This run uses the IHP SG13G2 PDK with a modified .lib file. The gates' delay, capacitance and power values were changed, so the results differ from those of the original IHP SG13G2. The other PDK files (.lef, .gds, wire RC) are unchanged.

==> config.mk <==
export PLATFORM = ihp-sg13g2
export DESIGN_NAME = crypto_engine_stub
export DESIGN_NICKNAME = d
export VERILOG_FILES = /design/src/rtl/crypto_engine_stub.sv
export SDC_FILE = /design/constraint.sdc
export NUM_CORES = 2
export LEC_CHECK = 0
export BUFFER_PORTS_ARGS = -buffer_cell sg13g2_buf_2
export CAP_MARGIN = 40
export CORE_AREA = 17 17 396 682
export CTS_BUF_LIST = sg13g2_buf_8
export CTS_CLUSTER_SIZE = 5
export DETAILED_ROUTE_END_ITERATION = 10
export DIE_AREA = 0 0 413 699
export LIB_FILES = /design/modified/sg13g2_stdcell_typ_1p20V_25C.lib
export SETUP_SLACK_MARGIN = 0.5
export SLEW_MARGIN = 20
export SYNTH_ARGS = -nofsm -noshare
export SYNTH_HDL_FRONTEND = slang
export SYNTH_SLANG_ARGS = --single-unit
export TNS_END_PERCENT = 10
==> constraint.sdc <==
create_clock -name clk -period 1.9 [get_ports clk]
set_input_delay 0.095 -clock clk [delete_from_list [all_inputs] [get_ports clk]]
set_output_delay 0.095 -clock clk [all_outputs]
set_load 0.02 [all_outputs]
==> src/rtl/crypto_engine_stub.sv <==
// Behavioural AHB-lite stand-in for a crypto engine: register map, fixed-latency
// operation FSM with deterministic results, busy flag and level interrupts.
module crypto_engine_stub #(
  parameter int          AHB_ADDR_WIDTH = 32,
  parameter int          AHB_DATA_WIDTH = 32,
  parameter int          NUM_WORDS      = 12,
  parameter int          LATENCY        = 8,
  parameter logic [31:0] ID_VALUE       = 32'h4543_4331
) (
  input  logic                      clk,
  input  logic                      reset,
  input  logic [AHB_ADDR_WIDTH-1:0] haddr_i,
  input  logic [AHB_DATA_WIDTH-1:0] hwdata_i,
  input  logic                      hsel_i,
  input  logic                      hwrite_i,
  input  logic                      hready_i,
  input  logic [1:0]                htrans_i,
  input  logic [2:0]                hsize_i,
  output logic                      hresp_o,
  output logic                      hreadyout_o,
  output logic [AHB_DATA_WIDTH-1:0] hrdata_o,
  output logic                      busy_o,
  output logic                      error_intr,
  output logic                      notif_intr
);

  localparam int             CNT_W    = (LATENCY > 1) ? $clog2(LATENCY) : 1;
  localparam logic [CNT_W-1:0] CNT_LOAD = CNT_W'(LATENCY - 1);

  generate
    if (AHB_DATA_WIDTH != 32) begin : g_bad_data_width
      $error("crypto_engine_stub: AHB_DATA_WIDTH must be 32");
    end
    if (NUM_WORDS < 1 || NUM_WORDS > 16) begin : g_bad_num_words
      $error("crypto_engine_stub: NUM_WORDS must be 1..16");
    end
    if (LATENCY < 1) begin : g_bad_latency
      $error("crypto_engine_stub: LATENCY must be >= 1");
    end
    if (AHB_ADDR_WIDTH <= 8) begin : g_bad_addr_width
      $error("crypto_engine_stub: AHB_ADDR_WIDTH must exceed 8");
    end
  endgenerate

  typedef enum logic {ST_IDLE, ST_BUSY} state_t;

  state_t           state_q, state_d;
  logic [CNT_W-1:0] cnt_q, cnt_d;
  logic [1:0]       cmd_q, cmd_d;
  logic             valid_q, valid_d;
  logic [1:0]       sts_q, sts_d;
  logic [1:0]       en_q, en_d;
  logic [31:0]      din_q  [NUM_WORDS];
  logic [31:0]      din_d  [NUM_WORDS];
  logic [31:0]      dout_q [NUM_WORDS];
  logic [31:0]      dout_d [NUM_WORDS];

  // Registered AHB address phase, plus the second cycle of an ERROR response.
  logic             dp_q, dp_d;
  logic [7:0]       addr_q, addr_d;
  logic             write_q, write_d;
  logic             size_ok_q, size_ok_d;
  logic             err2_q, err2_d;

  logic [31:0] wdata;
  logic [3:0]  idx;
  logic        in_range, word_aligned;
  logic        is_name, is_ctrl, is_status, is_sts, is_en, is_din, is_dout;
  logic        bad, wr_en, rd_en;
  logic [1:0]  set_sts, w1c;
  logic [31:0] rdata;
  logic        unused_bits;

  assign wdata        = hwdata_i[31:0];
  assign unused_bits  = ^{haddr_i[AHB_ADDR_WIDTH-1:8], htrans_i[0]};

  assign idx          = addr_q[5:2];
  assign in_range     = ({1'b0, idx} < 5'(NUM_WORDS));
  assign word_aligned = (addr_q[1:0] == 2'b00);
  assign is_name      = (addr_q == 8'h00);
  assign is_ctrl      = (addr_q == 8'h04);
  assign is_status    = (addr_q == 8'h08);
  assign is_sts       = (addr_q == 8'h0C);
  assign is_en        = (addr_q == 8'h10);
  assign is_din       = (addr_q[7:6] == 2'b01) && word_aligned && in_range;
  assign is_dout      = (addr_q[7:6] == 2'b10) && word_aligned && in_range;
  assign bad          = !(is_name || is_ctrl || is_status || is_sts || is_en || is_din || is_dout)
                        || !size_ok_q;
  assign wr_en        = dp_q && !bad && write_q;
  assign rd_en        = dp_q && !bad && !write_q;

  assign hresp_o      = (dp_q && bad) || err2_q;
  assign hreadyout_o  = !(dp_q && bad);
  assign hrdata_o     = rdata;
  assign busy_o       = (state_q == ST_BUSY);
  assign error_intr   = sts_q[1] & en_q[1];
  assign notif_intr   = sts_q[0] & en_q[0];

  always_comb begin
    rdata = 32'h0;
    if (rd_en) begin
      if (is_name)   rdata = ID_VALUE;
      if (is_status) rdata = {30'h0, valid_q, (state_q == ST_IDLE)};
      if (is_sts)    rdata = {30'h0, sts_q};
      if (is_en)     rdata = {30'h0, en_q};
      for (int i = 0; i < NUM_WORDS; i++) begin
        if (is_din  && idx == 4'(i)) rdata = din_q[i];
        if (is_dout && idx == 4'(i)) rdata = dout_q[i];
      end
    end
  end

  always_comb begin
    state_d   = state_q;
    cnt_d     = cnt_q;
    cmd_d     = cmd_q;
    valid_d   = valid_q;
    en_d      = en_q;
    din_d     = din_q;
    dout_d    = dout_q;
    set_sts   = 2'b00;
    w1c       = 2'b00;
    dp_d      = hsel_i && hready_i && htrans_i[1];
    addr_d    = addr_q;
    write_d   = write_q;
    size_ok_d = size_ok_q;
    err2_d    = dp_q && bad;

    if (dp_d) begin
      addr_d    = haddr_i[7:0];
      write_d   = hwrite_i;
      size_ok_d = (hsize_i == 3'b010);
    end

    // Operation progress first, so a same-cycle zeroize can override completion.
    if (state_q == ST_BUSY) begin
      if (cnt_q == '0) begin
        state_d    = ST_IDLE;
        valid_d    = 1'b1;
        set_sts[0] = 1'b1;
        for (int i = 0; i < NUM_WORDS; i++) begin
          case (cmd_q)
            2'd1:    dout_d[i] = ~din_q[i];
            2'd2:    dout_d[i] = {din_q[i][30:0], din_q[i][31]};
            default: dout_d[i] = din_q[i];
          endcase
        end
      end else begin
        cnt_d = cnt_q - 1'b1;
      end
    end

    if (wr_en && is_ctrl) begin
      if (wdata[2]) begin
        state_d    = ST_IDLE;
        valid_d    = 1'b0;
        set_sts[0] = 1'b0;
        for (int i = 0; i < NUM_WORDS; i++) begin
          din_d[i]  = 32'h0;
          dout_d[i] = 32'h0;
        end
      end else if (wdata[1:0] != 2'd0) begin
        if (state_q == ST_IDLE) begin
          state_d = ST_BUSY;
          cmd_d   = wdata[1:0];
          cnt_d   = CNT_LOAD;
          valid_d = 1'b0;
        end else begin
          set_sts[1] = 1'b1;
        end
      end
    end

    if (wr_en && is_din) begin
      if (state_q == ST_BUSY) begin
        set_sts[1] = 1'b1;
      end else begin
        for (int i = 0; i < NUM_WORDS; i++) begin
          if (idx == 4'(i)) din_d[i] = wdata;
        end
      end
    end

    if (wr_en && is_sts) w1c  = wdata[1:0];
    if (wr_en && is_en)  en_d = wdata[1:0];

    sts_d = (sts_q & ~w1c) | set_sts;
  end

  always_ff @(posedge clk) begin
    if (reset) begin
      state_q   <= ST_IDLE;
      cnt_q     <= '0;
      cmd_q     <= 2'd0;
      valid_q   <= 1'b0;
      sts_q     <= 2'b00;
      en_q      <= 2'b00;
      din_q     <= '{default: '0};
      dout_q    <= '{default: '0};
      dp_q      <= 1'b0;
      addr_q    <= 8'h0;
      write_q   <= 1'b0;
      size_ok_q <= 1'b0;
      err2_q    <= 1'b0;
    end else begin
      state_q   <= state_d;
      cnt_q     <= cnt_d;
      cmd_q     <= cmd_d;
      valid_q   <= valid_d;
      sts_q     <= sts_d;
      en_q      <= en_d;
      din_q     <= din_d;
      dout_q    <= dout_d;
      dp_q      <= dp_d;
      addr_q    <= addr_d;
      write_q   <= write_d;
      size_ok_q <= size_ok_d;
      err2_q    <= err2_d;
    end
  end

endmodule
==> ihp-sg13g2_excerpts/config.mk <==
# From ihp-sg13g2/config.mk (excerpt)
# The design's config.mk overrides what is set with ?=.
export DONT_USE_CELLS += \
sg13g2_lgcp_1 \
sg13g2_sighold \
sg13g2_slgcp_1 \
sg13g2_dfrbp_2
export IO_PLACER_V ?= Metal2
export IO_PLACER_H ?= Metal3
export CORE_MARGIN ?= 17.5
export PLACE_DENSITY ?= 0.65
export MIN_ROUTING_LAYER    ?= Metal2
export MAX_ROUTING_LAYER    ?= Metal5
==> ihp-sg13g2_excerpts/tech.lef <==
# From ihp-sg13g2/lef/sg13g2_tech.lef (excerpt)
LAYER Metal2
  TYPE ROUTING ;
  DIRECTION VERTICAL ;
  PITCH 0.48 ;
  WIDTH 0.20 ;
END Metal2
LAYER Metal3
  TYPE ROUTING ;
  DIRECTION HORIZONTAL ;
  PITCH 0.42 ;
  WIDTH 0.20 ;
END Metal3
LAYER Metal4
  TYPE ROUTING ;
  DIRECTION VERTICAL ;
  PITCH 0.48 ;
  WIDTH 0.20 ;
END Metal4
LAYER Metal5
  TYPE ROUTING ;
  DIRECTION HORIZONTAL ;
  PITCH 0.42 ;
  WIDTH 0.20 ;
END Metal5
# From ihp-sg13g2/lef/sg13g2_stdcell.lef (excerpt)
SITE CoreSite
  CLASS CORE ;
  SIZE 0.48 BY 3.78 ;
END CoreSite
==> ihp-sg13g2_excerpts/setRC.tcl <==
# From ihp-sg13g2/setRC.tcl (excerpt)
# kohm/um and pF/um, for estimates until the routed wires are extracted.
set_layer_rc -layer Metal2 -resistance 2.53519E-03 -capacitance 1.69121E-04
set_layer_rc -layer Metal3 -resistance 1.54329E-03 -capacitance 1.82832E-04
set_layer_rc -layer Metal4 -resistance 6.31424E-04 -capacitance 1.66454E-04
set_layer_rc -layer Metal5 -resistance 6.84051E-04 -capacitance 8.57431E-05
set_wire_rc -signal -resistance 2.07259E-03 -capacitance 1.73072E-04
set_wire_rc -clock -resistance 2.48603E-03 -capacitance 1.44812E-04
==> ihp-sg13g2_excerpts/modified/cells.lib <==
/* Modified .lib (not the original IHP SG13G2 values) */
/* Excerpt of the modified library that the flow read. It holds, for a selection of cell families,
   the type with the most instances after synthesis. It also covers part of the worst setup path
   after synthesis. Delay tables are given for some arcs of that path, cut to the rows and columns
   near its slews and loads. Of an arc's conditions, only those that set its delay on the path are
   kept. Further tables are examples, with their first few index points only. Other cells,
   attributes and tables are omitted. */
/* /design/modified/sg13g2_stdcell_typ_1p20V_25C.lib (modified) */
library (sg13g2_stdcell_typ_1p20V_25C) {
  delay_model : table_lookup;
  capacitive_load_unit (1,pf);
  leakage_power_unit : "1pW";
  time_unit : "1ns";
  voltage_unit : "1V";
  nom_voltage : 1.2;
  power_lut_template (POWER_7x7ds1) {
    variable_1 : input_transition_time;
    variable_2 : total_output_net_capacitance;
  }
  lu_table_template (TIMING_DELAY_7x7ds1) {
    variable_1 : input_net_transition;
    variable_2 : total_output_net_capacitance;
  }
  power_lut_template (passive_POWER_7x1ds1) {
    variable_1 : input_transition_time;
  }
  cell (sg13g2_a21o_1) {
    area : 12.7008;
    pin (X) {
      direction : "output";
      function : "((A1*A2)+B1)";
      max_capacitance : 0.3;
      timing () {
        related_pin : "A2";
        timing_sense : positive_unate;
        timing_type : combinational;
        when : "!B1";
        cell_fall (TIMING_DELAY_7x7ds1) {
          index_1 ("0.0186, 0.0966");
          index_2 ("0.001, 0.0234");
          values ( \
            "0.0713926, 0.117173", \
            "0.0935808, 0.139829" \
          );
        }
      }
    }
    pin (A1) {
      direction : "input";
      capacitance : 0.00230994;
    }
    pin (A2) {
      direction : "input";
      capacitance : 0.00238624;
    }
    pin (B1) {
      direction : "input";
      capacitance : 0.00223689;
    }
  }
  cell (sg13g2_a21oi_1) {
    area : 9.072;
    cell_leakage_power : 104.174;
    pin (Y) {
      direction : "output";
      function : "!((A1*A2)+B1)";
      max_capacitance : 0.3;
    }
    pin (A1) {
      direction : "input";
      capacitance : 0.00256183;
    }
    pin (A2) {
      direction : "input";
      capacitance : 0.00259207;
    }
    pin (B1) {
      direction : "input";
      capacitance : 0.00244655;
    }
  }
  cell (sg13g2_and2_1) {
    area : 9.072;
    cell_leakage_power : 129.353;
    pin (X) {
      direction : "output";
      function : "(A*B)";
      max_capacitance : 0.3;
    }
    pin (A) {
      direction : "input";
      capacitance : 0.00315277;
    }
    pin (B) {
      direction : "input";
      capacitance : 0.00314479;
    }
  }
  cell (sg13g2_and2_2) {
    area : 10.8864;
    pin (X) {
      direction : "output";
      function : "(A*B)";
      max_capacitance : 0.6;
      timing () {
        related_pin : "A";
        timing_sense : positive_unate;
        timing_type : combinational;
        cell_rise (TIMING_DELAY_7x7ds1) {
          index_1 ("0.0186, 0.0966, 0.174");
          index_2 ("0.001, 0.0468");
          values ( \
            "0.0911096, 0.177497", \
            "0.131471, 0.218792", \
            "0.160358, 0.249793" \
          );
        }
      }
    }
    pin (A) {
      direction : "input";
      capacitance : 0.00314791;
    }
    pin (B) {
      direction : "input";
      capacitance : 0.00316599;
    }
  }
  cell (sg13g2_buf_1) {
    area : 7.2576;
    cell_leakage_power : 115.833;
    pin (X) {
      direction : "output";
      function : "A";
      max_capacitance : 0.3;
    }
    pin (A) {
      direction : "input";
      capacitance : 0.00205968;
    }
  }
  cell (sg13g2_buf_8) {
    area : 23.5872;
    pin (X) {
      direction : "output";
      function : "A";
      max_capacitance : 2.4;
      timing () {
        related_pin : "A";
        timing_sense : positive_unate;
        timing_type : combinational;
        cell_rise (TIMING_DELAY_7x7ds1) {
          index_1 ("0.0186, 0.0966");
          index_2 ("0.001, 0.1872, 0.312");
          values ( \
            "0.0648097, 0.149305, 0.20019", \
            "0.108667, 0.194526, 0.245239" \
          );
        }
      }
    }
    pin (A) {
      direction : "input";
      capacitance : 0.00779486;
    }
  }
  cell (sg13g2_dfrbpq_1) {
    area : 48.9888;
    cell_leakage_power : 689.197;
    pin (Q) {
      direction : "output";
      function : "IQ";
      max_capacitance : 0.3;
      timing () {
        related_pin : "CLK";
        timing_sense : non_unate;
        timing_type : rising_edge;
        cell_fall (TIMING_DELAY_7x7ds1) {
          index_1 ("0.0186, 0.0966");
          index_2 ("0.001, 0.0234, 0.039");
          values ( \
            "0.161999, 0.219574, 0.255918", \
            "0.201489, 0.259196, 0.295683" \
          );
        }
      }
    }
    pin (CLK) {
      direction : "input";
      capacitance : 0.00301895;
      internal_power () {
        rise_power (passive_POWER_7x1ds1) {
          index_1 ("0.0186, 0.0966");
          values ( \
            "0.0086165, 0.00831519" \
          );
        }
      }
    }
    pin (D) {
      direction : "input";
      capacitance : 0.00154739;
    }
    pin (RESET_B) {
      direction : "input";
      capacitance : 0.00554446;
    }
    ff (IQ,IQN) {
      clear : "RESET_B'";
      clocked_on : "CLK";
      next_state : "D";
    }
  }
  cell (sg13g2_inv_1) {
    area : 5.4432;
    cell_leakage_power : 56.7029;
    pin (Y) {
      direction : "output";
      function : "!(A)";
      max_capacitance : 0.3;
      timing () {
        related_pin : "A";
        timing_sense : negative_unate;
        timing_type : combinational;
        cell_rise (TIMING_DELAY_7x7ds1) {
          index_1 ("0.0186, 0.0966, 0.174");
          index_2 ("0.001, 0.0234");
          values ( \
            "0.0234438, 0.0967825", \
            "0.0454101, 0.145212", \
            "0.0563836, 0.183574" \
          );
        }
      }
    }
    pin (A) {
      direction : "input";
      capacitance : 0.0028101;
    }
  }
  cell (sg13g2_mux2_1) {
    area : 18.144;
    cell_leakage_power : 300.534;
    pin (X) {
      direction : "output";
      function : "(!S*A0)+(S*A1)";
      max_capacitance : 0.3;
      timing () {
        related_pin : "A0";
        timing_sense : positive_unate;
        timing_type : combinational;
        cell_rise (TIMING_DELAY_7x7ds1) {
          index_1 ("0.0186, 0.0966");
          index_2 ("0.001, 0.0234");
          values ( \
            "0.0902045, 0.170837", \
            "0.130753, 0.211765" \
          );
        }
      }
      internal_power () {
        related_pin : "S";
        rise_power (POWER_7x7ds1) {
          index_1 ("0.0186, 0.0966, 0.174");
          index_2 ("0.001, 0.0234");
          values ( \
            "0.0056276, 0.00586357", \
            "0.00557097, 0.00579497", \
            "0.00555162, 0.00573173" \
          );
        }
      }
    }
    pin (A0) {
      direction : "input";
      capacitance : 0.00308641;
    }
    pin (A1) {
      direction : "input";
      capacitance : 0.00320192;
    }
    pin (S) {
      direction : "input";
      capacitance : 0.00560584;
    }
  }
  cell (sg13g2_nand2_1) {
    area : 7.2576;
    cell_leakage_power : 90.1826;
    pin (Y) {
      direction : "output";
      function : "!(A*B)";
      max_capacitance : 0.3;
      internal_power () {
        related_pin : "B";
        rise_power (POWER_7x7ds1) {
          index_1 ("0.0186, 0.0966");
          index_2 ("0.001, 0.0234");
          values ( \
            "0.00195651, 0.00210449", \
            "0.0018035, 0.00196796" \
          );
        }
      }
    }
    pin (A) {
      direction : "input";
      capacitance : 0.00354969;
    }
    pin (B) {
      direction : "input";
      capacitance : 0.00366309;
    }
  }
  cell (sg13g2_nand2b_1) {
    area : 9.072;
    pin (Y) {
      direction : "output";
      function : "!(!A_N*B)";
      max_capacitance : 0.3;
      timing () {
        related_pin : "A_N";
        timing_sense : positive_unate;
        timing_type : combinational;
        cell_fall (TIMING_DELAY_7x7ds1) {
          index_1 ("0.0186, 0.0966");
          index_2 ("0.001, 0.0234");
          values ( \
            "0.0444817, 0.112667", \
            "0.0673493, 0.135956" \
          );
        }
      }
    }
    pin (A_N) {
      direction : "input";
      capacitance : 0.00275788;
    }
    pin (B) {
      direction : "input";
      capacitance : 0.00372121;
    }
  }
  cell (sg13g2_nor2_1) {
    area : 7.2576;
    cell_leakage_power : 97.0205;
    pin (Y) {
      direction : "output";
      function : "!(A+B)";
      max_capacitance : 0.3;
      timing () {
        related_pin : "A";
        timing_sense : negative_unate;
        timing_type : combinational;
        cell_rise (TIMING_DELAY_7x7ds1) {
          index_1 ("0.0186, 0.0966, 0.174");
          index_2 ("0.001, 0.0234, 0.039");
          values ( \
            "0.029783, 0.122771, 0.186514", \
            "0.0465835, 0.144868, 0.208826", \
            "0.0557123, 0.164149, 0.228922" \
          );
        }
      }
    }
    pin (A) {
      direction : "input";
      capacitance : 0.0026758;
    }
    pin (B) {
      direction : "input";
      capacitance : 0.00256877;
    }
  }
  cell (sg13g2_o21ai_1) {
    area : 9.072;
    cell_leakage_power : 107.644;
    pin (Y) {
      direction : "output";
      function : "!((A1+A2)*B1)";
      max_capacitance : 0.3;
      timing () {
        related_pin : "A2";
        timing_sense : negative_unate;
        timing_type : combinational;
        cell_rise (TIMING_DELAY_7x7ds1) {
          index_1 ("0.0186, 0.0966, 0.174");
          index_2 ("0.001, 0.0234");
          values ( \
            "0.0485416, 0.179582", \
            "0.0729548, 0.209153", \
            "0.0900899, 0.23804" \
          );
        }
      }
    }
    pin (A1) {
      direction : "input";
      capacitance : 0.00418072;
    }
    pin (A2) {
      direction : "input";
      capacitance : 0.00414234;
    }
    pin (B1) {
      direction : "input";
      capacitance : 0.00397994;
    }
  }
  cell (sg13g2_or2_1) {
    area : 9.072;
    cell_leakage_power : 186.13;
    pin (X) {
      direction : "output";
      function : "(A+B)";
      max_capacitance : 0.3;
      timing () {
        related_pin : "A";
        timing_sense : positive_unate;
        timing_type : combinational;
        cell_fall (TIMING_DELAY_7x7ds1) {
          index_1 ("0.0186, 0.0966, 0.174");
          index_2 ("0.001, 0.0234, 0.039");
          values ( \
            "0.0816009, 0.138491, 0.170196", \
            "0.107437, 0.165051, 0.196784", \
            "0.125484, 0.184578, 0.216555" \
          );
        }
      }
    }
    pin (A) {
      direction : "input";
      capacitance : 0.00266625;
    }
    pin (B) {
      direction : "input";
      capacitance : 0.00248089;
    }
  }
  cell (sg13g2_tiehi) {
    area : 7.2576;
    cell_leakage_power : 75.4859;
    pin (L_HI) {
      direction : "output";
      function : "1";
    }
  }
  cell (sg13g2_xnor2_1) {
    area : 14.5152;
    cell_leakage_power : 206.453;
    pin (Y) {
      direction : "output";
      function : "!(A^B)";
      max_capacitance : 0.3;
      timing () {
        related_pin : "A";
        timing_sense : non_unate;
        timing_type : combinational;
        cell_rise (TIMING_DELAY_7x7ds1) {
          index_1 ("0.0186, 0.0966, 0.174");
          index_2 ("0.001, 0.0234, 0.039");
          values ( \
            "0.0348135, 0.119306, 0.176862", \
            "0.0524402, 0.139893, 0.197683", \
            "0.0633902, 0.157675, 0.215964" \
          );
        }
      }
    }
    pin (A) {
      direction : "input";
      capacitance : 0.00500339;
    }
    pin (B) {
      direction : "input";
      capacitance : 0.0045286;
    }
  }
}
Results with the modified .lib:
== The excerpt's cells in the synthesized netlist ==
{| class="wikitable"
|+ Instances and area
! cell type !! count !! area of all instances (µm²)
|-
| nand2_1 || 1320 || 9580.0
|-
| dfrbpq_1 || 791 || 38750.1
|-
| buf_1 || 582 || 4223.9
|-
| a21oi_1 || 503 || 4563.2
|-
| o21ai_1 || 488 || 4427.1
|-
| nor2_1 || 488 || 3541.7
|-
| mux2_1 || 436 || 7910.8
|-
| a21o_1 || 396 || 5029.5
|-
| xnor2_1 || 384 || 5573.8
|-
| buf_8 || 64 || 1509.6
|-
| and2_1 || 46 || 417.3
|-
| nand2b_1 || 43 || 390.1
|-
| inv_1 || 35 || 190.5
|-
| or2_1 || 11 || 99.8
|-
| and2_2 || 1 || 10.9
|-
| tiehi || 1 || 7.3
|-
| types not in the excerpt (23) || 1017 || 13607.4
|-
| all cells || 6606 || 99833.1
|}

== Slew, load and delay along the worst setup path after synthesis ==
No wires, ideal clock.

* Path type: register to register
* Launch clock arrival: 0.0000 ns

{| class="wikitable"
|+ Arcs
! cell type !! pins !! transitions !! input transition (ns) !! load capacitance (pF) !! arc delay (ns) !! arrival at the output (ns)
|-
| dfrbpq_1 || CLK->Q || rise->fall || 0.0000 || 0.0153 || 0.1892 || 0.1892
|-
| buf_16 || A->X || fall->fall || 0.0581 || 0.0240 || 0.0998 || 0.2890
|-
| or2_1 || A->X || fall->fall || 0.0254 || 0.0032 || 0.0895 || 0.3785
|-
| buf_4 || A->X || fall->fall || 0.0253 || 0.0133 || 0.0861 || 0.4646
|-
| nand2b_1 || A_N->Y || fall->fall || 0.0297 || 0.0039 || 0.0566 || 0.5212
|-
| o21ai_1 || A2->Y || fall->rise || 0.0290 || 0.0079 || 0.0925 || 0.6137
|-
| buf_8 || A->X || rise->rise || 0.0952 || 0.0448 || 0.1281 || 0.7418
|-
| and2_2 || A->X || rise->rise || 0.0448 || 0.0079 || 0.1178 || 0.8596
|-
| buf_8 || A->X || rise->rise || 0.0400 || 0.0234 || 0.0870 || 0.9466
|-
| buf_16 || A->X || rise->rise || 0.0303 || 0.0479 || 0.0823 || 1.0289
|-
| a21oi_2 || A1->Y || rise->fall || 0.0306 || 0.0077 || 0.0389 || 1.0678
|-
| buf_8 || A->X || fall->fall || 0.0342 || 0.0505 || 0.1020 || 1.1698
|-
| buf_16 || A->X || fall->fall || 0.0402 || 0.0235 || 0.0898 || 1.2596
|-
| a21o_1 || A2->X || fall->fall || 0.0245 || 0.0016 || 0.0742 || 1.3339
|}

* Data arrival time: 1.3339 ns
* Required time: 1.7776 ns
* Setup slack: 0.4438 ns

Results with the modified .lib:
==> run metrics <==
status finished, violations left; failing checks max-fanout violations, negative setup slack; slowest stage cell, crit path dfrbpq_2; Pleak 11,200 nW; Finish-stage setup viols slightly above 800; slew at the pin with the worst max-slew slack between 0.5 and 0.6 ns; # DRC 0; Tapcells 0; CP most frequent cell buf_8; Worst setup EP type output pin; Max Fclk around 440 MHz; root buf cell buf_8; Hold WS 0.119 ns; most area-consuming cells after synthesis dfrbpq_1, nand2_1, mux2_1, xnor2_1, a21o_1; IO Pins 111; Clock Skew 0.0269 ns; clk buf depth 4; pre-CTS setup slack -0.382 ns; Rel. slew slack 78.5%; RSZ-0062 raised after global routing yes; Primary FF master, synth dfrbpq_1; drt pass-1 iters 5; post-synthesis cell type count 39; cts bufs inserted 208; Critical Path AT 2.20 ns; top-area cell type share of the netlist area 38.8%; count of pins over their slew limit 0; most numerous cell in the Yosys netlist nand2_1; CP Launch Type flop; row count 175; final hold violations 0; crit path from addr_q[1]; fin crit share 121%; final worst setup slack -0.391 ns; IO Port Bufs 85; via density per instance 6.98; Core Region ~250,000 um2; Seq cells post-synth 791; CTS sink cnt 791; Initial Util approximately 40%; Synth Cell Area between 90,000 and 100,000 um2; crit path capture hrdata_o[30]; Post-DRT Antenna Nets 0; post-detail-place hpwl 275 mm; DRT iter0 DRCs 6,771; H-tree depth 5; CP required 1.80 ns; global-route wire length before repair 468 mm; Clk Latency, worst-skew pair 0.57 ns; Clk pin slew, worst setup/hold paths 0.03 ns; crit-path max FO 7; Vias around 57,000; nets just over 8,000; Commonest cells post-synth nand2_1, dfrbpq_1, buf_1; Power Density 267 nW/um2; WL/cell roughly 43 um; Peak VDD IR 9.66 mV; Final Critical Period between 2 and 2.5 ns; largest stage delay on the critical path around 0.27 ns; final core utilization around half; CTS tree done; Max Cap Violations 0; R2R cell count 19; antenna violations before repair 3; FF-to-FF End din_q[230]; GR Overflow Total 0; flop2flop setup slack -0.36 ns; Synth-to-Final Area Change 22.7%; Total Wirelength 347 mm; sequential fraction of the synthesis area around 39%; synth warn 1; min-delay worst type in -> reg; pin count of the biggest net entering global routing 17; share of cells above drive strength 1 16.7%; crit-path cells buf_8 -> buf_8 -> buf_8 -> nor4_2 -> buf_2 -> buf_8 -> and4_1 -> nor3_2 -> and4_1 -> a21oi_2 -> buf_8 -> buf_16; Avg Inst Size Synth 15.1 um2; vias in the first global route 50,300; gr usage total 14.9%; die span in x approximately 410 um; RR Startpoint addr_q[7]; GPL Wtd Cong 0.601; kind of critical path reg -> out; DIE AREA 289,000 um2; die height 699 um; FILL cells 14,300; pins over their fanout limit 1; Gate Count Post-Synth about 6,600; post-synthesis cell type with the largest combined area dfrbpq_1
-- worst min-delay path by stage --
stage                           from         to  slack (ns)  depth (start not counted)
after floorplan           haddr_i[7]  addr_q[7]        0.18                          2
after global placement      hwrite_i    write_q        0.26                          3
after detailed placement    hwrite_i    write_q        0.26                          3
after CTS                     hsel_i  addr_q[6]        0.03                          5
after global routing          hsel_i  addr_q[6]        0.01                          5
final                         hsel_i  addr_q[6]        0.12                          5
-- worst max-delay path: cells and delay by family, from the launching register on --
kind                   cells  cell delay [ns]
flip-flops                 1             0.27
buffers and inverters      7             0.77
AO/OA/AOI/OAI              1             0.06
AND/OR/NAND/NOR            4             0.53
-- where the power goes --
| part | switching (mW) | internal [mW] | total [mW] |
|---|---|---|---|
| Sequential | 0.0104 | 17.6 | 17.6 |
| Clock | 5.47 | 7.51 | 13.0 |
| Combinational | 1.30 | 0.834 | 2.14 |
-- through the flow --
stage | power, mW | area, um2 | setup TNS (ns) | std cells
after floorplan | 18.7 | 106000 | 0 | 7396
after global placement | 19.3 | 108000 | -6.61 | 7679
after detailed placement | 19.3 | 108000 | -13.40 | 7682
after CTS | 32.3 | 120000 | -23.07 | 8098
after global routing | 33.3 | 122000 | -232.58 | 8139
final | 32.7 | 122000 | -178.63 | 8140
-- per-layer routing --
metal	vias up	wire, um	share of wire, %	GRT usage [%]
Metal1	25000	-	-	-
Metal2	26700	155000	45	37.1
Metal3	4862	125000	36	19.4
Metal4	223	64900	19	5.48
Metal5	-	1570	0.45	0.0351
-- cell type report --
| cell class | count | area, um2 | area share [%] |
|---|---|---|---|
| clock buffers | 209 | 4930 | 4.02 |
| flip-flops and latches | 791 | 38800 | 31.6 |
| repair buffers | 1566 | 22900 | 18.7 |
| multi-input cells | 4739 | 49900 | 40.7 |
| clock inverters | 6 | 38.1 | 0.0311 |
| tie cells | 791 | 5740 | 4.69 |
| diodes | 1 | 5.44 | 0.00444 |
| inverters | 37 | 207 | 0.169 |
-- flip-flops by register name, indices dropped and copies added, names as in the netlist --
register	count
cnt_q	3
dout_q	384
sts_q	2
err2_q	1
size_ok_q	1
addr_q	8
en_q	2
din_q	384
dp_q	1
write_q	1
busy_o	1
cmd_q	2
valid_q	1
-- placed cells by master, fill, tap and decap left out, types with 12 or more instances in the layout --
cell type,n
dfrbpq_1,783
nand3_1,143
dlygate4sd3_1,57
buf_1,672
a21o_1,396
buf_4,109
tiehi,791
nor2_1,365
nand4_1,52
nor3_1,26
and2_1,40
a221oi_1,28
mux2_1,435
nor2b_1,16
nand2_1,1311
a22oi_1,208
xnor2_1,384
inv_1,39
nor4_2,38
and4_1,12
nand2b_1,39
o21ai_1,488
nor2_2,124
and3_1,15
nor4_1,26
nor3_2,18
a21oi_1,425
a21oi_2,87
buf_16,111
buf_2,278
buf_8,548
-- what timing repair did --
item | CTS | global route
hold buffers | 57 | 0
endpoints found under the setup margin | 812 | 814
setup buffers | 144 | 41
hold endpoints to repair | 184 | 0
pin swaps | 102 | 50
resized for setup | 524 | 313
-- cells by family (layout without fill, tap and decap cells) --
group / after synthesis / count (layout) / synth area share [%]
other: 1 / 792 / 0.00727
and+or+nand+nor: 2282 / 2282 / 17.9
AOI/OAI and AO/OA: 1632 / 1632 / 16.8
muxes: 441 / 441 / 8.11
xor gates and xnor gates: 384 / 384 / 5.58
buffers and inverters: 1075 / 1818 / 12.7
DFF: 791 / 791 / 38.8
Note: power is estimated with default switching activity, not from simulation.
